This design was run with a modified .lib file in place of the original IHP SG13G2 PDK's. Gate delays, capacitances and power were changed (see the excerpt below), so these are not the results of the original IHP SG13G2. The PDK's .lef, .gds and wire RC files are unchanged.

## config.mk

```make
export PLATFORM = ihp-sg13g2
export DESIGN_NAME = note_spawner
export DESIGN_NICKNAME = d
export VERILOG_FILES = /design/src/rtl/note_pkg.sv /design/src/rtl/note_spawner_lfsr10.sv /design/src/rtl/note_spawner.sv
export SDC_FILE = /design/constraint.sdc
export NUM_CORES = 1
export LEC_CHECK = 0
export BUFFER_PORTS_ARGS = -buffer_cell sg13g2_buf_2
export CORE_MARGIN = 20
export CORE_UTILIZATION = 55
export DETAILED_ROUTE_END_ITERATION = 8
export GPL_ROUTABILITY_DRIVEN = 0
export LIB_FILES = /design/modified/sg13g2_stdcell_typ_1p20V_25C.lib
export PLACE_DENSITY = 0.77
export SLEW_MARGIN = 20
export SYNTH_ARGS = -nofsm -noshare
export SYNTH_HDL_FRONTEND = slang
export SYNTH_HIERARCHICAL = 1
export SYNTH_SLANG_ARGS = --single-unit
```

## constraint.sdc

```tcl
create_clock -name clk -period 2.4 [get_ports clk]
set_input_delay 0.12 -clock clk [delete_from_list [all_inputs] [get_ports clk]]
set_output_delay 0.12 -clock clk [all_outputs]
set_load 0.03 [all_outputs]
```

## src/rtl/note_pkg.sv

```systemverilog
// Shared types and constants for the note spawner and its LFSR.
package note_pkg;

   localparam int                LFSR_W    = 10;
   // Feedback taps: bit 9 and bit 6 give a maximal-length (1023) sequence.
   localparam logic [LFSR_W-1:0] LFSR_TAPS = 10'h240;

   typedef logic [1:0] lane_t;

   typedef enum logic {
      IDLE  = 1'b0,
      OFFER = 1'b1
   } spawn_state_e;

   // One Fibonacci step: shift left, feed the XOR of the tapped bits into bit 0.
   function automatic logic [LFSR_W-1:0] lfsr_next(input logic [LFSR_W-1:0] cur);
      return {cur[LFSR_W-2:0], ^(cur & LFSR_TAPS)};
   endfunction

endpackage

```

## src/rtl/note_spawner_lfsr10.sv

```systemverilog
// 10-bit Fibonacci LFSR that advances only when step is high.
module lfsr10
   import note_pkg::*;
#(
   parameter logic [LFSR_W-1:0] SEED = 10'h001
) (
   input  logic              clk,
   input  logic              reset,
   input  logic              step,
   output logic [LFSR_W-1:0] q
);

   // An all-zero state would lock the register up, so a zero seed becomes 1.
   localparam logic [LFSR_W-1:0] SEED_EFF = (SEED == '0) ? LFSR_W'(1) : SEED;

   logic [LFSR_W-1:0] q_q;
   logic [LFSR_W-1:0] q_d;

   // Next-state: advance on step, otherwise hold.
   always_comb begin
      q_d = step ? lfsr_next(q_q) : q_q;
   end

   // State register with asynchronous reset to the guarded seed.
   always_ff @(posedge clk or posedge reset) begin
      // NOTE: sequential state uses <= so every flop samples pre-edge values.
      if (reset) q_q <= SEED_EFF;
      else       q_q <= q_d;
   end

   assign q = q_q;

endmodule

```

## src/rtl/note_spawner.sv

```systemverilog
// Random note generator: beat divider, LFSR threshold compare, and a
// valid/ready offer FSM with a saturating count of notes lost to backpressure.
module note_spawner
   import note_pkg::*;
#(
   parameter logic [LFSR_W-1:0] LFSR_SEED = 10'h001,
   parameter int                BEAT_DIV  = 4
) (
   input  logic              clk,
   input  logic              reset,
   input  logic              enable,
   input  logic [LFSR_W-1:0] difficulty,
   input  logic              note_ready,
   output logic              note_valid,
   output lane_t             note_lane,
   output logic              beat,
   output logic [7:0]        drop_count
);

   localparam int                CNT_W    = (BEAT_DIV > 2) ? $clog2(BEAT_DIV) : 1;
   localparam logic [CNT_W-1:0]  CNT_LAST = CNT_W'(BEAT_DIV - 1);

   logic [CNT_W-1:0]  beat_cnt_q, beat_cnt_d;
   spawn_state_e      state_q, state_d;
   lane_t             lane_q, lane_d;
   logic [7:0]        drop_q, drop_d;
   logic [LFSR_W-1:0] lfsr;
   logic              beat_w;
   logic              spawn;
   logic              transfer;

   // Beat strobe is a decode of the registered counter, gated by enable.
   assign beat_w   = enable && (beat_cnt_q == CNT_LAST);
   // Decision uses the pre-step LFSR value, which is what lfsr holds on the beat cycle.
   assign spawn    = beat_w && (difficulty > lfsr);
   assign transfer = (state_q == OFFER) && note_ready;

   lfsr10 #(
      .SEED (LFSR_SEED)
   ) u_lfsr (
      .clk   (clk),
      .reset (reset),
      .step  (beat_w),
      .q     (lfsr)
   );

   // Beat counter: wraps at BEAT_DIV-1, holds while disabled.
   always_comb begin
      beat_cnt_d = beat_cnt_q;
      if (enable) beat_cnt_d = beat_w ? '0 : beat_cnt_q + 1'b1;
   end

   // Offer FSM next-state, latched lane and drop counter.
   always_comb begin
      // NOTE: defaults first so every path assigns every _d signal and no latch is inferred.
      state_d = state_q;
      lane_d  = lane_q;
      drop_d  = drop_q;
      case (state_q)
         IDLE: begin
            if (spawn) begin
               state_d = OFFER;
               lane_d  = lfsr[1:0];
            end
         end
         OFFER: begin
            if (transfer) begin
               if (spawn) lane_d  = lfsr[1:0];
               else       state_d = IDLE;
            end else if (spawn && (drop_q != 8'hFF)) begin
               drop_d = drop_q + 8'd1;
            end
         end
         default: state_d = IDLE;
      endcase
   end

   // State registers; reset discards any pending note immediately.
   always_ff @(posedge clk or posedge reset) begin
      if (reset) begin
         beat_cnt_q <= '0;
         state_q    <= IDLE;
         lane_q     <= '0;
         drop_q     <= '0;
      end else begin
         beat_cnt_q <= beat_cnt_d;
         state_q    <= state_d;
         lane_q     <= lane_d;
         drop_q     <= drop_d;
      end
   end

   assign note_valid = (state_q == OFFER);
   assign note_lane  = lane_q;
   assign beat       = beat_w;
   assign drop_count = drop_q;

endmodule

```

## ihp-sg13g2_excerpts/config.mk

```make
# Some lines of ihp-sg13g2/config.mk
# A value set with ?= is a default, which the design's own settings replace.
export DONT_USE_CELLS += \
sg13g2_lgcp_1 \
sg13g2_sighold \
sg13g2_slgcp_1 \
sg13g2_dfrbp_2
export CORE_MARGIN ?= 17.5
export PLACE_DENSITY ?= 0.65
export MIN_ROUTING_LAYER    ?= Metal2
export MAX_ROUTING_LAYER    ?= Metal5
```

## ihp-sg13g2_excerpts/tech.lef

```lef
# Some lines of ihp-sg13g2/lef/sg13g2_tech.lef
LAYER Metal2
  TYPE ROUTING ;
  DIRECTION VERTICAL ;
  PITCH 0.48 ;
  WIDTH 0.20 ;
END Metal2
LAYER Metal3
  TYPE ROUTING ;
  DIRECTION HORIZONTAL ;
  PITCH 0.42 ;
  WIDTH 0.20 ;
END Metal3
LAYER Metal4
  TYPE ROUTING ;
  DIRECTION VERTICAL ;
  PITCH 0.48 ;
  WIDTH 0.20 ;
END Metal4
LAYER Metal5
  TYPE ROUTING ;
  DIRECTION HORIZONTAL ;
  PITCH 0.42 ;
  WIDTH 0.20 ;
END Metal5
# Some lines of ihp-sg13g2/lef/sg13g2_stdcell.lef
SITE CoreSite
  CLASS CORE ;
  SIZE 0.48 BY 3.78 ;
END CoreSite
```

## ihp-sg13g2_excerpts/setRC.tcl

```tcl
# Some lines of ihp-sg13g2/setRC.tcl
# Resistance in kohm and capacitance in pF, per um of wire. Final timing uses extracted values instead.
set_layer_rc -layer Metal2 -resistance 2.53519E-03 -capacitance 1.69121E-04
set_layer_rc -layer Metal3 -resistance 1.54329E-03 -capacitance 1.82832E-04
set_layer_rc -layer Metal4 -resistance 6.31424E-04 -capacitance 1.66454E-04
set_layer_rc -layer Metal5 -resistance 6.84051E-04 -capacitance 8.57431E-05
set_wire_rc -signal -resistance 2.07259E-03 -capacitance 1.73072E-04
set_wire_rc -clock -resistance 2.48603E-03 -capacitance 1.44812E-04
```

## ihp-sg13g2_excerpts/modified/cells.lib

```liberty
/* modified .lib (not the original values) */
/* Excerpt of the modified library that the flow read. Cells: for some kinds of gate, the type with
   the most instances after synthesis of run 1. It also covers part of the worst setup path after
   synthesis of run 1. Delay tables are given for some arcs of that path, cut to the rows and
   columns near its slews and loads. Where several tables fit an arc's edges, the slowest sets its
   delay; tables that set no delay on this path are left out. Further tables are examples, with
   their first few index points only. Other cells, attributes and tables are omitted. */
/* /design/modified/sg13g2_stdcell_typ_1p20V_25C.lib (modified) */
library (sg13g2_stdcell_typ_1p20V_25C) {
  delay_model : table_lookup;
  capacitive_load_unit (1,pf);
  leakage_power_unit : "1pW";
  time_unit : "1ns";
  voltage_unit : "1V";
  nom_voltage : 1.2;
  power_lut_template (POWER_7x7ds1) {
    variable_1 : input_transition_time;
    variable_2 : total_output_net_capacitance;
  }
  lu_table_template (TIMING_DELAY_7x7ds1) {
    variable_1 : input_net_transition;
    variable_2 : total_output_net_capacitance;
  }
  power_lut_template (passive_POWER_7x1ds1) {
    variable_1 : input_transition_time;
  }
  cell (sg13g2_a21oi_1) {
    area : 9.072;
    cell_leakage_power : 67.5414;
    pin (Y) {
      direction : "output";
      function : "!((A1*A2)+B1)";
      timing () {
        related_pin : "A2";
        timing_sense : negative_unate;
        timing_type : combinational;
        cell_fall (TIMING_DELAY_7x7ds1) {
          index_1 ("0.0966, 0.174, 0.3294");
          index_2 ("0.001, 0.0234, 0.039");
          values ( \
            "0.0558444, 0.135199, 0.184895", \
            "0.070421, 0.160101, 0.211798", \
            "0.0906952, 0.201168, 0.25887" \
          );
        }
      }
    }
    pin (A1) {
      direction : "input";
      capacitance : 0.00388796;
      rise_capacitance : 0.00385184;
      fall_capacitance : 0.00392408;
    }
    pin (A2) {
      direction : "input";
      capacitance : 0.00393384;
      rise_capacitance : 0.00399361;
      fall_capacitance : 0.00387408;
    }
    pin (B1) {
      direction : "input";
      capacitance : 0.00371299;
      rise_capacitance : 0.00380395;
      fall_capacitance : 0.00362205;
    }
  }
  cell (sg13g2_and3_1) {
    area : 12.7008;
    cell_leakage_power : 130.529;
    pin (X) {
      direction : "output";
      function : "(A*B*C)";
      timing () {
        related_pin : "A";
        timing_sense : positive_unate;
        timing_type : combinational;
        cell_rise (TIMING_DELAY_7x7ds1) {
          index_1 ("0.0186, 0.0966");
          index_2 ("0.001, 0.0234");
          values ( \
            "0.0620313, 0.114201", \
            "0.083973, 0.136494" \
          );
        }
      }
    }
    pin (A) {
      direction : "input";
      capacitance : 0.00263715;
      rise_capacitance : 0.00262974;
      fall_capacitance : 0.00264454;
    }
    pin (B) {
      direction : "input";
      capacitance : 0.00261499;
      rise_capacitance : 0.00265879;
      fall_capacitance : 0.00257118;
    }
    pin (C) {
      direction : "input";
      capacitance : 0.00262338;
      rise_capacitance : 0.00267967;
      fall_capacitance : 0.00256708;
    }
  }
  cell (sg13g2_buf_16) {
    area : 45.36;
    cell_leakage_power : 678.841;
    pin (X) {
      direction : "output";
      function : "A";
      timing () {
        related_pin : "A";
        timing_sense : positive_unate;
        timing_type : combinational;
        cell_rise (TIMING_DELAY_7x7ds1) {
          index_1 ("0.0186, 0.0966");
          index_2 ("0.001, 0.3744, 0.624");
          values ( \
            "0.0319027, 0.0740669, 0.0991817", \
            "0.0533577, 0.0962023, 0.121264" \
          );
        }
      }
    }
    pin (A) {
      direction : "input";
      capacitance : 0.0168794;
      rise_capacitance : 0.0171624;
      fall_capacitance : 0.0165964;
    }
  }
  cell (sg13g2_dfrbpq_1) {
    area : 48.9888;
    cell_leakage_power : 311.415;
    pin (Q) {
      direction : "output";
      function : "IQ";
      timing () {
        related_pin : "CLK";
        timing_sense : non_unate;
        timing_type : rising_edge;
        cell_rise (TIMING_DELAY_7x7ds1) {
          index_1 ("0.0186, 0.0966");
          index_2 ("0.001, 0.0234");
          values ( \
            "0.0859716, 0.121856", \
            "0.106636, 0.142836" \
          );
        }
      }
    }
    pin (CLK) {
      direction : "input";
      capacitance : 0.00373907;
      rise_capacitance : 0.00400862;
      fall_capacitance : 0.00342459;
      internal_power () {
        rise_power (passive_POWER_7x1ds1) {
          index_1 ("0.0186, 0.0966");
          values ( \
            "0.0133666, 0.0128992" \
          );
        }
      }
    }
    pin (D) {
      direction : "input";
      capacitance : 0.00191649;
      rise_capacitance : 0.00190287;
      fall_capacitance : 0.00193012;
    }
    pin (RESET_B) {
      direction : "input";
      capacitance : 0.00686699;
      rise_capacitance : 0.0068804;
      fall_capacitance : 0.00685581;
    }
    ff (IQ,IQN) {
      clear : "RESET_B'";
      clocked_on : "CLK";
      next_state : "D";
    }
  }
  cell (sg13g2_inv_1) {
    area : 5.4432;
    cell_leakage_power : 27.7214;
    pin (Y) {
      direction : "output";
      function : "!(A)";
      timing () {
        related_pin : "A";
        timing_sense : negative_unate;
        timing_type : combinational;
        cell_rise (TIMING_DELAY_7x7ds1) {
          index_1 ("0.0186, 0.0966, 0.174");
          index_2 ("0.001, 0.0234");
          values ( \
            "0.0168631, 0.0696155", \
            "0.0326634, 0.104451", \
            "0.0405566, 0.132045" \
          );
        }
      }
    }
    pin (A) {
      direction : "input";
      capacitance : 0.00312552;
      rise_capacitance : 0.00318193;
      fall_capacitance : 0.00306912;
    }
  }
  cell (sg13g2_mux2_1) {
    area : 18.144;
    cell_leakage_power : 197.071;
    pin (X) {
      direction : "output";
      function : "(!S*A0)+(S*A1)";
      timing () {
        related_pin : "S";
        timing_sense : negative_unate;
        timing_type : combinational;
        when : "(A0 * !A1)";
        cell_fall (TIMING_DELAY_7x7ds1) {
          index_1 ("0.0186, 0.0966, 0.174");
          index_2 ("0.001, 0.0234");
          values ( \
            "0.0900946, 0.133045", \
            "0.111795, 0.154698", \
            "0.125623, 0.168449" \
          );
        }
      }
      internal_power () {
        related_pin : "S";
        rise_power (POWER_7x7ds1) {
          index_1 ("0.0186, 0.0966, 0.174");
          index_2 ("0.001, 0.0234");
          values ( \
            "0.0107106, 0.0111597", \
            "0.0106028, 0.0110291", \
            "0.010566, 0.0109088" \
          );
        }
      }
    }
    pin (A0) {
      direction : "input";
      capacitance : 0.0030308;
      rise_capacitance : 0.00307708;
      fall_capacitance : 0.00298451;
    }
    pin (A1) {
      direction : "input";
      capacitance : 0.00314422;
      rise_capacitance : 0.00319032;
      fall_capacitance : 0.00309813;
    }
    pin (S) {
      direction : "input";
      capacitance : 0.00550484;
      rise_capacitance : 0.00555528;
      fall_capacitance : 0.00545439;
    }
  }
  cell (sg13g2_nand2b_1) {
    area : 9.072;
    cell_leakage_power : 123.473;
    pin (Y) {
      direction : "output";
      function : "!(!A_N*B)";
    }
    pin (A_N) {
      direction : "input";
      capacitance : 0.00289241;
      rise_capacitance : 0.00293101;
      fall_capacitance : 0.00285382;
    }
    pin (B) {
      direction : "input";
      capacitance : 0.00390273;
      rise_capacitance : 0.00405539;
      fall_capacitance : 0.00375008;
    }
  }
  cell (sg13g2_nand4_1) {
    area : 10.8864;
    pin (Y) {
      direction : "output";
      function : "!(A*B*C*D)";
      timing () {
        related_pin : "D";
        timing_sense : negative_unate;
        timing_type : combinational;
        cell_fall (TIMING_DELAY_7x7ds1) {
          index_1 ("0.0186, 0.0966");
          index_2 ("0.001, 0.0234, 0.039");
          values ( \
            "0.0572398, 0.180014, 0.264573", \
            "0.0750679, 0.20009, 0.284898" \
          );
        }
      }
    }
    pin (A) {
      direction : "input";
      capacitance : 0.00370363;
      rise_capacitance : 0.00374419;
      fall_capacitance : 0.00366306;
    }
    pin (B) {
      direction : "input";
      capacitance : 0.00388334;
      rise_capacitance : 0.004008;
      fall_capacitance : 0.00375866;
    }
    pin (C) {
      direction : "input";
      capacitance : 0.0039075;
      rise_capacitance : 0.00404856;
      fall_capacitance : 0.00376644;
    }
    pin (D) {
      direction : "input";
      capacitance : 0.00386915;
      rise_capacitance : 0.00402644;
      fall_capacitance : 0.00371187;
    }
  }
  cell (sg13g2_nor2_1) {
    area : 7.2576;
    cell_leakage_power : 37.3156;
    pin (Y) {
      direction : "output";
      function : "!(A+B)";
    }
    pin (A) {
      direction : "input";
      capacitance : 0.00370963;
      rise_capacitance : 0.00367486;
      fall_capacitance : 0.0037444;
    }
    pin (B) {
      direction : "input";
      capacitance : 0.00356125;
      rise_capacitance : 0.00365118;
      fall_capacitance : 0.00347131;
    }
  }
  cell (sg13g2_nor4_2) {
    area : 21.7728;
    pin (Y) {
      direction : "output";
      function : "!(A+B+C+D)";
      timing () {
        related_pin : "B";
        timing_sense : negative_unate;
        timing_type : combinational;
        cell_rise (TIMING_DELAY_7x7ds1) {
          index_1 ("0.0186, 0.0966");
          index_2 ("0.001, 0.0468, 0.078");
          values ( \
            "0.052137, 0.186792, 0.277204", \
            "0.0645683, 0.199875, 0.290468" \
          );
        }
      }
    }
    pin (A) {
      direction : "input";
      capacitance : 0.00702583;
      rise_capacitance : 0.00694467;
      fall_capacitance : 0.00710699;
    }
    pin (B) {
      direction : "input";
      capacitance : 0.00697494;
      rise_capacitance : 0.00695377;
      fall_capacitance : 0.00699609;
    }
    pin (C) {
      direction : "input";
      capacitance : 0.00691991;
      rise_capacitance : 0.00695418;
      fall_capacitance : 0.00688564;
    }
    pin (D) {
      direction : "input";
      capacitance : 0.00675144;
      rise_capacitance : 0.00697679;
      fall_capacitance : 0.0065261;
    }
  }
  cell (sg13g2_o21ai_1) {
    area : 9.072;
    cell_leakage_power : 56.988;
    pin (Y) {
      direction : "output";
      function : "!((A1+A2)*B1)";
      timing () {
        related_pin : "B1";
        timing_sense : negative_unate;
        timing_type : combinational;
        when : "(!A1 * A2)";
        cell_rise (TIMING_DELAY_7x7ds1) {
          index_1 ("0.0186, 0.0966, 0.174");
          index_2 ("0.001, 0.0234");
          values ( \
            "0.0180858, 0.0716655", \
            "0.0344945, 0.101607", \
            "0.0431335, 0.12658" \
          );
        }
      }
    }
    pin (A1) {
      direction : "input";
      capacitance : 0.00380985;
      rise_capacitance : 0.00391452;
      fall_capacitance : 0.00370518;
    }
    pin (A2) {
      direction : "input";
      capacitance : 0.00377488;
      rise_capacitance : 0.00398612;
      fall_capacitance : 0.00356364;
    }
    pin (B1) {
      direction : "input";
      capacitance : 0.00362688;
      rise_capacitance : 0.00372857;
      fall_capacitance : 0.00352519;
    }
  }
  cell (sg13g2_xnor2_1) {
    area : 14.5152;
    cell_leakage_power : 177.238;
    pin (Y) {
      direction : "output";
      function : "!(A^B)";
      timing () {
        related_pin : "A";
        timing_sense : positive_unate;
        timing_type : combinational;
        when : "B";
        cell_rise (TIMING_DELAY_7x7ds1) {
          index_1 ("0.0186, 0.0966");
          index_2 ("0.001, 0.0234");
          values ( \
            "0.0546936, 0.105677", \
            "0.0779325, 0.129655" \
          );
        }
      }
      internal_power () {
        related_pin : "B";
        rise_power (POWER_7x7ds1) {
          index_1 ("0.0186, 0.0966, 0.174");
          index_2 ("0.001, 0.0234");
          values ( \
            "0.00556826, 0.00554512", \
            "0.00533223, 0.00544258", \
            "0.00533613, 0.00545234" \
          );
        }
      }
    }
    pin (A) {
      direction : "input";
      capacitance : 0.00775807;
      rise_capacitance : 0.00780387;
      fall_capacitance : 0.00771227;
    }
    pin (B) {
      direction : "input";
      capacitance : 0.00702187;
      rise_capacitance : 0.00705126;
      fall_capacitance : 0.00699247;
    }
  }
}
```

The following results are with the modified .lib, not the original.
* After elaboration in Yosys (flattened, before gate mapping) *
Index checks and enable logic that the tools add are counted.

operators by class
  add/sub/neg operators = 2
  multiplexer cells = 7
  equal/unequal tests = 3
  magnitude comparators = 1
  bitwise operators = 2
  reductions and logical operators = 6

operators with widths
  operator                                                          number
  10-bit > comparator                                               1
  10-bit XOR reduction                                              1
  8-bit by 1-bit adder with 8-bit output (second input constant)    1
  8-bit != test (second input constant)                             1
  2-bit 2-to-1 mux                                                  3
  1-bit logical AND                                                 4
  2-bit one-hot mux with 2 select lines                             1
  3-bit AND reduction                                               1
  2-bit by 1-bit adder with 2-bit output (second input constant)    1
  2-bit == test (second input constant)                             1
  1-bit 2-to-1 mux                                                  2
  2-bit by 1-bit != test with 1-bit output (second input constant)  1
  1-bit NOT                                                         2
  1-bit one-hot mux with 2 select lines                             1

storage, ports and cells
  register bits = 23
  output and inout bits = 12
  word-level logic and storage cells = 26

* Logic depth before layout (Yosys ltp) *
Gate-level depths: netlist of run 1.

  depth in word-level cells = 6
  depth in mapped cells = 8
  depth with buffers taken out = 7

* Cells and area by module *
Netlist of run 1, hierarchy kept.

modules (own cells, without submodules)
  module        times used  cells an instance  area each (µm²)  sequential area each (µm²)
  note_spawner  1           111                1645.7           636.9
  lfsr10        1           25                 740.3            489.9

* Worst setup path before layout of run 1 *
No wires, ideal clock.

  path type = register to register
  start = reg u_lfsr.q_q[2] (netlist: u_lfsr/q[2])
  end = reg lane_q[0] (netlist: note_lane[0])
  stages on the path, launching flop included = 7
  data required time = 2.335 ns
  library setup time = 0.065 ns
  setup slack = 1.642 ns
  path buffers = 0
  arrival = 0.693 ns
  clock period less this slack = 0.758 ns
  cell sequence = dfrbpq_1 > xnor2_1 > nand4_1 > nor4_2 > a21oi_1 > o21ai_1 > mux2_1

between the ends
  longest elaborated chain between the ends = 5

ends and longest elaborated chain
  item                                       RTL line                   source
  from (decl)                                note_spawner_lfsr10.sv:16  logic [LFSR_W-1:0] q_q;
  from (signal assigned)                     note_spawner_lfsr10.sv:28  else q_q <= q_d;
  10-bit > comparator (*)                    note_spawner.sv:35         assign spawn = beat_w && (difficulty > lfsr);
  1-bit logical AND (*)                      note_spawner.sv:35
  2-bit 2-to-1 mux (*)                       --
  2-bit 2-to-1 mux                           --
  2-bit one-hot mux with 2 select lines (*)  --
  to (signal assigned)                       note_spawner.sv:88         lane_q <= lane_d;
  to (decl)                                  note_spawner.sv:25         lane_t lane_q, lane_d;

Mark *: on every way between the ends. The rest lies on a longest branch, timed or not. The select of a mux whose other input is x is not followed.
A chain may end at the register's enable or synchronous reset.

* Worst setup path in the final report of run 1 *
  start = reg u_lfsr.q_q[8] (netlist: u_lfsr/q[8])
  end = reg drop_q[1] (netlist: drop_count[1])

between the ends
  longest elaborated chain between the ends = 4

ends and longest elaborated chain
  item                                  RTL line            source
  10-bit > comparator                   note_spawner.sv:35
  1-bit logical AND                     note_spawner.sv:35
  1-bit logical AND                     note_spawner.sv:70  end else if (spawn && (drop_q != 8'hFF)) begin
  3-bit AND reduction (no source line)  --
  to (signal assigned)                  note_spawner.sv:89  drop_q <= drop_d;
  to (decl)                             note_spawner.sv:26  logic [7:0] drop_q, drop_d;

Every way passes these cells.

* Use of the excerpt's cells after synthesis of run 1 *
cells by type
  library cell                   number  total area (µm²)
  dfrbpq_1                       23      1126.7
  xnor2_1                        14      203.2
  o21ai_1                        13      117.9
  mux2_1                         12      217.7
  a21oi_1                        12      108.9
  inv_1                          11      59.9
  nand2b_1                       7       63.5
  nor2_1                         5       36.3
  and3_1                         4       50.8
  nand4_1                        4       43.5
  buf_16                         1       45.4
  nor4_2                         1       21.8
  types not in the excerpt (10)  29      290.3
  total                          136     2385.9

* Cell delays on the worst setup path before layout of run 1 *
No wires, ideal clock.

launch
  path type = register to register
  clock arrival at the launching flip-flop = 0.0000 ns

arcs
  library cell  pins    transitions  input transition (ns)  fanout  load capacitance (pF)  arc delay (ns)
  dfrbpq_1      CLK->Q  rise->rise   0.0000                 5       0.0213                 0.1135
  xnor2_1       A->Y    rise->rise   0.0523                 1       0.0040                 0.0717
  nand4_1       D->Y    rise->fall   0.0496                 1       0.0070                 0.0974
  nor4_2        B->Y    fall->rise   0.0804                 9       0.0359                 0.1651
  a21oi_1       A2->Y   rise->fall   0.1743                 1       0.0035                 0.0806
  o21ai_1       B1->Y   fall->rise   0.0457                 2       0.0111                 0.0501
  mux2_1        S->X    rise->fall   0.1035                 1       0.0019                 0.1148

at the end point
  arrival = 0.6932 ns
  data required time = 2.3349 ns
  setup slack = 1.6417 ns

The following results are with the modified .lib, not the original.
==> results of run 1 <==
==> final timing paths <==
check                              start            end  slack [ns]  cells after the start
setup / recovery             u_lfsr/q[8]  drop_count[1]        1.55                      7
hold / removal                    enable  beat_cnt_q[0]        0.10                      2
setup reg to reg             u_lfsr/q[8]  drop_count[1]        1.55                      7
hold reg to reg            drop_count[4]  drop_count[4]        0.17                      1
max in group asynchronous          reset  drop_count[7]        1.97                      3
min in group asynchronous          reset    u_lfsr/q[7]        0.19                      2
==> flip-flops by register name, indices dropped and copies added, names as in the netlist <==
signal      cells
note_valid      1
u_lfsr/q       10
beat_cnt_q      2
drop_count      8
note_lane       2
==> cell usage in the layout, fill, tap and decap left out, drive strengths merged, types with 2 or more instances in the layout <==
cell type and n:
xor2 3, buf 38, a21oi 14, nand3 7, xnor2 14, nor2b 4, inv 11, nand2b 7
mux2 12, nand2 7, nor2 5, a221oi 2, o21ai 13, nand4 4, dfrbpq 23, and3 4
==> cells by family (layout without fill, tap and decap cells) <==
| family | after synthesis | count (layout) |
|---|---|---|
| AOI/OAI and AO/OA | 30 | 30 |
| xor gates and xnor gates | 17 | 17 |
| buffers and inverters | 14 | 49 |
| DFF | 23 | 23 |
| muxes | 12 | 12 |
| and+or+nand+nor | 40 | 40 |
==> metal layers <==
| layer | track usage (%) | wire length [µm] | up-vias |
|---|---|---|---|
| Metal5 | 0 | 0 | - |
| Metal1 | - | - | 556 |
| Metal2 | 14.4 | 2200 | 459 |
| Metal4 | 0.355 | 147 | 0 |
| Metal3 | 8.23 | 1790 | 27 |
==> cell type report <==
class / count / share of cell area [%]
inverter: 11 / 2.25
multi-input combinational: 99 / 42.7
clock buffer: 6 / 2.25
timing repair buffer: 32 / 10.4
sequential: 23 / 42.3
==> per-stage QoR <==
stage	cell area (µm²)	std cells	hold WS (ns)	total power, µW	utilization (%)
2_1_floorplan	2390	136	0.155	1210	-
3_3_place_gp	2600	165	0.162	1280	65.9
3_5_place_dp	2600	165	0.166	1300	65.9
4_1_cts	2660	171	0.0996	1440	67.4
5_1_grt	2660	171	0.0907	1500	67.4
6_report	2660	171	0.103	1430	67.4
==> power breakdown <==
| part | internal (µW) | total [µW] | switching [µW] |
|---|---|---|---|
| sequential | 837 | 941 | 104 |
| clock | 43.6 | 138 | 94.6 |
| combinational | 166 | 351 | 184 |
| total | 1050 | 1430 | 383 |
==> results_dict.tcl, run 1 <==
set metrics [dict create \
    synth_comb_area_leader "simple AND/OR/NAND/NOR gates" \
    p_leak_uw 0.0770 \
    tritoncts "done" \
    ios 26 \
    skew_ns 0.00439 \
    worstSetupEndpointType "flip-flop" \
    syn_nets 150 \
    cts_root_buf "buf_2" \
    ys_ff_latch 23 \
    fin_nets 186 \
    drt-total-wl_um 4140 \
    rsz0062_at_grt "no" \
    grt_pass1_wl_um 6550 \
    netlist_instances 136 \
    ys_seq_area_share_pct 47.2 \
    arrival_ns 0.90 \
    grt_pass1_vias 1058 \
    num_antenna_cells 0 \
    chipHeight_um 106 \
    hold_buffers 0 \
    synth.area.mux_share_pct 9.13 \
    slowest_stage "dfrbpq_1" \
    synth_top_area_share_pct 47.2 \
    synth_top_flop_cell "dfrbpq_1" \
    clockBufferDepth 2 \
    num_rows 16 \
    cts.repair.resized 0 \
    place_hpwl_um 3300 \
    start_util_pct 60.4 \
    grt_max_degree 9 \
    ff_latch_area_um2 1130 \
    first_pass_iters 4 \
    numPortBuffers 25 \
    grtUsageTotal_pct 5.53 \
    crit_type "reg2reg" \
    synth_cell_types 22 \
    powerDensity_nw_per_um2 537 \
    tightest_slew_ns 0.239 \
    synthTopCellsByCount "dfrbpq_1 (23), xnor2_1 (14), o21ai_1 (13)" \
    slew_headroom_pct 90.5 \
    clk_latency_ns 0.11 \
    wl_per_cell_um 24.2 \
    maxCapViolations 0 \
    synth.area.top_cells "dfrbpq_1 (47%), mux2_1 (9.1%), xnor2_1 (8.5%), o21ai_1 (4.9%), a21oi_1 (4.6%)" \
    crit_path_max_incr_delay_ns 0.13 \
    cp-start-kind "flip-flop" \
    overflow 0 \
    clk_pin_slew_ns 0.05 \
    hold_class "in2reg" \
    synth-simple-area-share_pct 15.7 \
    hold_viol 0 \
    drv_fanout 0 \
    synth_xor_area_share_pct 10.3 \
    period_minus_slack_ns 0.855 \
    dieArea_um2 11200 \
    worst_slack_ns 1.55 \
    die_w_um 106 \
    taps 0 \
    ys_warn_count 4 \
    required_ns 2.45 \
    maxSlewViolCount 0 \
    fin_setup_tns_ns 0 \
    avgSynthCellArea_um2 17.5 \
    vdd_drop_max_uv 6800 \
    crit_family "simple AND/OR/NAND/NOR gates" \
    finalCritPeriodShare_pct 35.6 \
    setup_violations 0 \
    layout-drive-gt1-share_pct 19.9 \
    syn_area_um2 2390 \
    cts_sinks 23 \
    core_um2 3950 \
    drc 0 \
    synth_compound_area_share_pct 12.5 \
    critical_path_buf_inv_count 1 \
    fillers 192 \
    antenna_found_initial 0 \
    fmax_mhz 1170 \
    first_iter_violations 65 \
    postRouteAntennaNets 0 \
    cts_setup_buffers 0 \
    outcome "complete, no violations" \
    path_cells "xnor2_1 -> and3_1 -> nand3_1 -> a221oi_1 -> buf_1 -> o21ai_1 -> xnor2_1" \
    areaGrowthSynthToFinish_pct 11.6 \
    pre_cts_ws_ns 1.51 \
    synth_top_area_cell "dfrbpq_1" \
    multiInputGateArea_um2 1140 \
    critPathMostFrequentCell "xnor2_1" \
    crit_fanout 8 \
    synth.most_common_cell "dfrbpq_1" \
    num_vias 1042 \
    drt-vias-per-instance 6.09 \
    htreeDepth 2 \
    numCtsBuffers 5 \
]
(Power assumes the default switching activity.)
==> run 2: changes to the inputs <==
clock period = 0.8 ns   (was 2.4 ns; I/O delays follow)
The following results are with the modified .lib, not the original.
==> run 2 against run 1 <==
Against the previous run: sequential share of layout area is 2.2 points lower; final cell count is 9.4% higher; clock skew is 0.0020 ns lower; cell area is 5.9% higher; sequential cell count stayed put; die area stayed put; largest cell class unchanged; hold slack worse by 0.068 ns; setup slack worse by 1.5 ns.
==> results_dict.tcl, run 2 (synthesis results as in run 1) <==
set metrics [dict create \
    outcome "complete, no violations" \
    cp-start-kind "flip-flop" \
    finalCritPeriodShare_pct 96.0 \
    clockBufferDepth 2 \
    postRouteAntennaNets 0 \
    die_w_um 106 \
    first_pass_iters 5 \
    areaGrowthSynthToFinish_pct 18.2 \
    htreeDepth 2 \
    powerDensity_nw_per_um2 1570 \
    grt_max_degree 9 \
    min_path_cells 2 \
    maxCapViolations 0 \
    grtUsageTotal_pct 5.38 \
    core_um2 3950 \
    clk_latency_ns 0.11 \
    chipHeight_um 106 \
    tritoncts "done" \
    tightest_slew_ns 0.175 \
    layout-drive-gt1-share_pct 23.5 \
    first_iter_violations 76 \
    cts_sinks 23 \
    start_util_pct 60.4 \
    fillers 203 \
    drt-vias-per-instance 5.93 \
    drt-total-wl_um 4270 \
    finalNonFillerCells 187 \
    arrival_ns 0.82 \
    mostFrequentLayoutCells "buf_2 (33), dfrbpq_1 (20), buf_1 (19), xnor2_1 (14), o21ai_1 (13)" \
    drc 0 \
    fin_nets 202 \
    r2r-start "u_lfsr/q[4]" \
    ios 26 \
    setup_violations 0 \
    num_antenna_cells 0 \
    wl_per_cell_um 22.8 \
    place_hpwl_um 3300 \
    vdd_drop_max_uv 15300 \
    hold_viol 0 \
    skew_ns 0.00241 \
    grt_pass1_wl_um 6510 \
    num_rows 16 \
    clk_pin_slew_ns 0.04 \
    period_minus_slack_ns 0.768 \
    taps 0 \
    drv_fanout 0 \
    numCtsBuffers 5 \
    path_cells "nand2b_2 -> o21ai_1 -> a221oi_1 -> a221oi_1 -> buf_2 -> o21ai_1 -> mux2_1" \
    dieArea_um2 11200 \
    worstSetupEndpointType "flip-flop" \
    crit_path_max_incr_delay_ns 0.16 \
    dp.cells 174 \
    num_vias 1108 \
    antenna_found_initial 0 \
    crit_start "u_lfsr/q[4]" \
    slowest_stage "a221oi_1" \
    rsz0062_at_grt "yes" \
    fmax_mhz 1300 \
    multiInputGateArea_um2 1150 \
    required_ns 0.85 \
    p_leak_uw 0.0665 \
    numPortBuffers 25 \
    hold_class "in2reg" \
    hp-start "enable" \
    crit_type "reg2reg" \
    placed_area_um2 2690 \
    ff_latch_area_um2 1130 \
    largest_reg_flops 10 \
    cts_root_buf "buf_2" \
    maxSlewViolCount 0 \
    overflow 0 \
    slew_headroom_pct 93.0 \
    crit_fanout 8 \
    grt_pass1_vias 1072 \
    r2r_cells 7 \
    layout_commonest_cell "buf_2" \
    final_cell_area_um2 2820 \
]
[run 2: cell types whose count changed in the layout (fill, tap and decap cells not counted), moves of 3 or more]
cell | before | now
buf_1 | 7 | 19
buf_2 | 30 | 33
dfrbpq_1 | 23 | 20
dfrbpq_2 | 0 | 3
[run 2: per-layer routing]
| metal | wire (µm) | global-route usage, % | up-vias |
|---|---|---|---|
| Metal1 | - | - | 587 |
| Metal2 | 2360 | 14.4 | 485 |
| Metal3 | 1710 | 7.97 | 36 |
| Metal4 | 201 | 0 | 0 |
| Metal5 | 0 | 0 | - |
[run 2: layout make-up]
| cell class | count | share of cell area (%) |
|---|---|---|
| multi-input cells | 99 | 40.9 |
| clock buffers | 6 | 2.12 |
| repair buffers | 48 | 14.7 |
| inverters | 11 | 2.12 |
| flip-flops and latches | 23 | 40.2 |
[run 2: worst max-delay path, delay by kind of cell (launching register included)]
kind | cells | cell delay, ns
AOI/OAI and AO/OA | 4 | 0.35
DFF | 1 | 0.11
buffers and inverters | 1 | 0.09
muxes | 1 | 0.09
and+or+nand+nor | 1 | 0.08
[run 2: what timing repair did]
| item | in CTS | in global routing |
|---|---|---|
| hold endpoints to repair | 0 | 0 |
| resized for setup | 1 | 5 |
| cloned | 0 | 0 |
| setup buffers | 0 | 7 |
| hold buffers | 0 | 0 |
| endpoints found under the setup margin | 1 | 11 |
| pin swaps | 0 | 10 |
[run 2: path summary, 6_finish.rpt]
path	endpoint	slack (ns)
max	drop_count[6]	0.03
min	beat_cnt_q[0]	0.04
min in group asynchronous	beat_cnt_q[0]	0.14
min reg2reg	u_lfsr/q[1]	0.17
max in group asynchronous	u_lfsr/q[8]	0.51
max reg2reg	drop_count[6]	0.03
[run 2: power by group]
group | internal (µW) | switching, µW | total (µW)
Combinational | 584 | 652 | 1240
Sequential | 2530 | 259 | 2790
Clock | 131 | 267 | 397
[run 2: per-stage QoR]
step	utilization [%]	worst slack (ns)	total power, µW	setup TNS [ns]	hold WS, ns
2_1_floorplan	-	0.0417	3640	0	0.0878
3_3_place_gp	68.1	-0.000543	3910	-0.000543	0.139
3_5_place_dp	68.1	0.00638	3950	0	0.152
4_1_cts	69.7	0.0220	4360	0	0.0369
5_1_grt	71.4	-0.0361	4640	-0.212	0.0427
6_report	71.4	0.0320	4420	0	0.0352
==> run 3: changes to the inputs <==
CELL_PAD_IN_SITES_DETAIL_PLACEMENT = 0   (was not set)
CELL_PAD_IN_SITES_GLOBAL_PLACEMENT = 2   (was not set)
CORE_ASPECT_RATIO = 1.4   (was not set)
CORE_UTILIZATION = 37   (was 55)
The following results are with the modified .lib, not the original.
==> run 3 against run 2 <==
Against the previous run: clock-buffer cell count unchanged; first-iteration DRC count decreased by 57%; via count decreased by 9.0%; global-route usage decreased by 1.3 points; wire length decreased by 5.6%; register-to-register slack improved by 0.02 ns; sequential share of layout area about the same; total power increased by 0.81%; die area increased by 30%.
==> results_dict.tcl, run 3 (synthesis results as in run 1) <==
set metrics [dict create \
    outcome "complete, no violations" \
    num_vias 1008 \
    clkPwrFrac_pct 11.0 \
    tightest_slew_ns 0.209 \
    period_minus_slack_ns 0.752 \
    fin_nets 200 \
    finalNonFillerCells 185 \
    fmax_mhz 1330 \
    fin_setup_tns_ns 0 \
    numCtsBuffers 5 \
    crit_path_max_incr_delay_ns 0.15 \
    holdWs_ns 0.0386 \
    wl_metal2_um 2520 \
    cts_sinks 23 \
    num_rows 24 \
    die_w_um 108 \
    p_int_uw 3310 \
    postRouteAntennaNets 0 \
    largest_reg_flops 10 \
    numPortBuffers 25 \
    first_iter_violations 33 \
    rsz0062_at_grt "yes" \
    r2r-start "u_lfsr/q[4]" \
    reg2reg_slack_ns 0.05 \
    metal4WireLength_um 23 \
    hold_class "in2reg" \
    grt_pass1_wl_um 6340 \
    cp.depth 7 \
    ios 26 \
    drt-total-wl_um 4030 \
    powerDensity_nw_per_um2 1590 \
    grtUsageTotal_pct 4.10 \
    areaGrowthSynthToFinish_pct 17.7 \
    layout-drive-gt1-share_pct 22.2 \
    crit_path_end "drop_count[6]" \
    cts_root_buf "buf_4" \
    place_hpwl_um 3330 \
    crit_family "compound AO/OA/AOI/OAI gates" \
    htreeDepth 2 \
    crit_start "u_lfsr/q[4]" \
    ff_latch_area_um2 1130 \
    drt-vias-per-instance 5.45 \
    clk_pin_slew_ns 0.03 \
    start_util_pct 38.9 \
    chipHeight_um 135 \
    dieArea_um2 14600 \
    hold_viol 0 \
    overflow 0 \
    fillers 386 \
    finalCritPeriodShare_pct 94.1 \
    taps 0 \
    slowest_stage "a221oi_1" \
    clockBufferDepth 2 \
    r2r_cells 7 \
    drc 0 \
    crit_type "reg2reg" \
    mostFrequentLayoutCells "buf_2 (28), dfrbpq_1 (22), buf_1 (18), xnor2_1 (14), o21ai_1 (13)" \
    worstSetupEndpointType "flip-flop" \
    reg2reg_to "drop_count[6]" \
    grt_pass1_vias 1067 \
    drv_fanout 0 \
    worst_slack_ns 0.0476 \
    power_uw 4460 \
    pre_cts_ws_ns 0.000606 \
    first_pass_iters 4 \
    grt_max_degree 9 \
    maxCapViolations 0 \
    cp-start-kind "flip-flop" \
    multiInputGateArea_um2 1150 \
    maxSlewViolCount 0 \
    tritoncts "done" \
    wl_metal3_um 1490 \
    critical_path_buf_inv_count 1 \
    arrival_ns 0.80 \
    clk_latency_ns 0.10 \
    swShare_pct 25.8 \
    vdd_drop_max_uv 10300 \
    setup_violations 0 \
    wl_per_cell_um 21.8 \
    crit_fanout 8 \
    skew_ns 0.000911 \
    hold_buffers 0 \
    slew_headroom_pct 91.7 \
    antenna_found_initial 0 \
    netSwitchingPower_uw 1150 \
    p_leak_uw 0.188 \
    required_ns 0.84 \
    power.share.combinational_pct 27.9 \
    layout_commonest_cell "buf_2" \
    core_um2 6140 \
    pwr-share-seq_pct 61.1 \
    dp.cells 177 \
    num_antenna_cells 0 \
    path_cells "nand2b_2 -> o21ai_1 -> a221oi_1 -> a221oi_1 -> buf_2 -> o21ai_1 -> mux2_1" \
]
[run 3: cell count changes in the layout (fill, tap and decap cells not counted), moves of 2 or more]
cell / before / now
buf_2: 33 / 28
dfrbpq_2: 3 / 1
buf_4: 1 / 6
dfrbpq_1: 20 / 22
[run 3: layout make-up]
| cell class | instances | share of cell area [%] |
|---|---|---|
| clock buffers | 6 | 3.10 |
| inverters | 11 | 2.20 |
| multi-input cells | 99 | 40.8 |
| flip-flops and latches | 23 | 40.2 |
| repair buffers | 46 | 13.7 |
[run 3: worst min path at each step]
stage                     depth (start not counted)             to    from
after detailed placement                          2  beat_cnt_q[0]  enable
final                                             2  beat_cnt_q[0]  enable
after floorplan                                   1  beat_cnt_q[0]  enable
after CTS                                         2  beat_cnt_q[0]  enable
after global routing                              2  beat_cnt_q[0]  enable
after global placement                            2  beat_cnt_q[0]  enable
[run 3: metrics by stage]
step | util [%] | instance area [µm²]
6_report | 45.7 | 2810
5_1_grt | 45.7 | 2810
4_1_cts | 45.4 | 2790
3_5_place_dp | 43.9 | 2690
3_3_place_gp | 43.9 | 2690
2_1_floorplan | - | 2390
[run 3: power by group through the flow]
stage | combinational, µW | clock, µW | sequential [µW]
after floorplan | 788 | 0 | 2860
after global placement | 1210 | 0 | 2740
final | 1240 | 489 | 2720
after detailed placement | 1220 | 0 | 2750
after global routing | 1370 | 558 | 2760
after CTS | 1230 | 514 | 2730
[run 3: metal layers]
layer	GRT usage [%]	vias to the layer above	share of wire [%]
Metal4	0	0	0.57
Metal2	11.0	411	62
Metal3	5.95	10	37
Metal1	-	587	-
Metal5	0	-	0
[run 3: timing repair]
action                                  CTS  global route
resized for setup                         1             3
endpoints found under the setup margin    1            10
setup buffers                             0             2
pin swaps                                 0            10
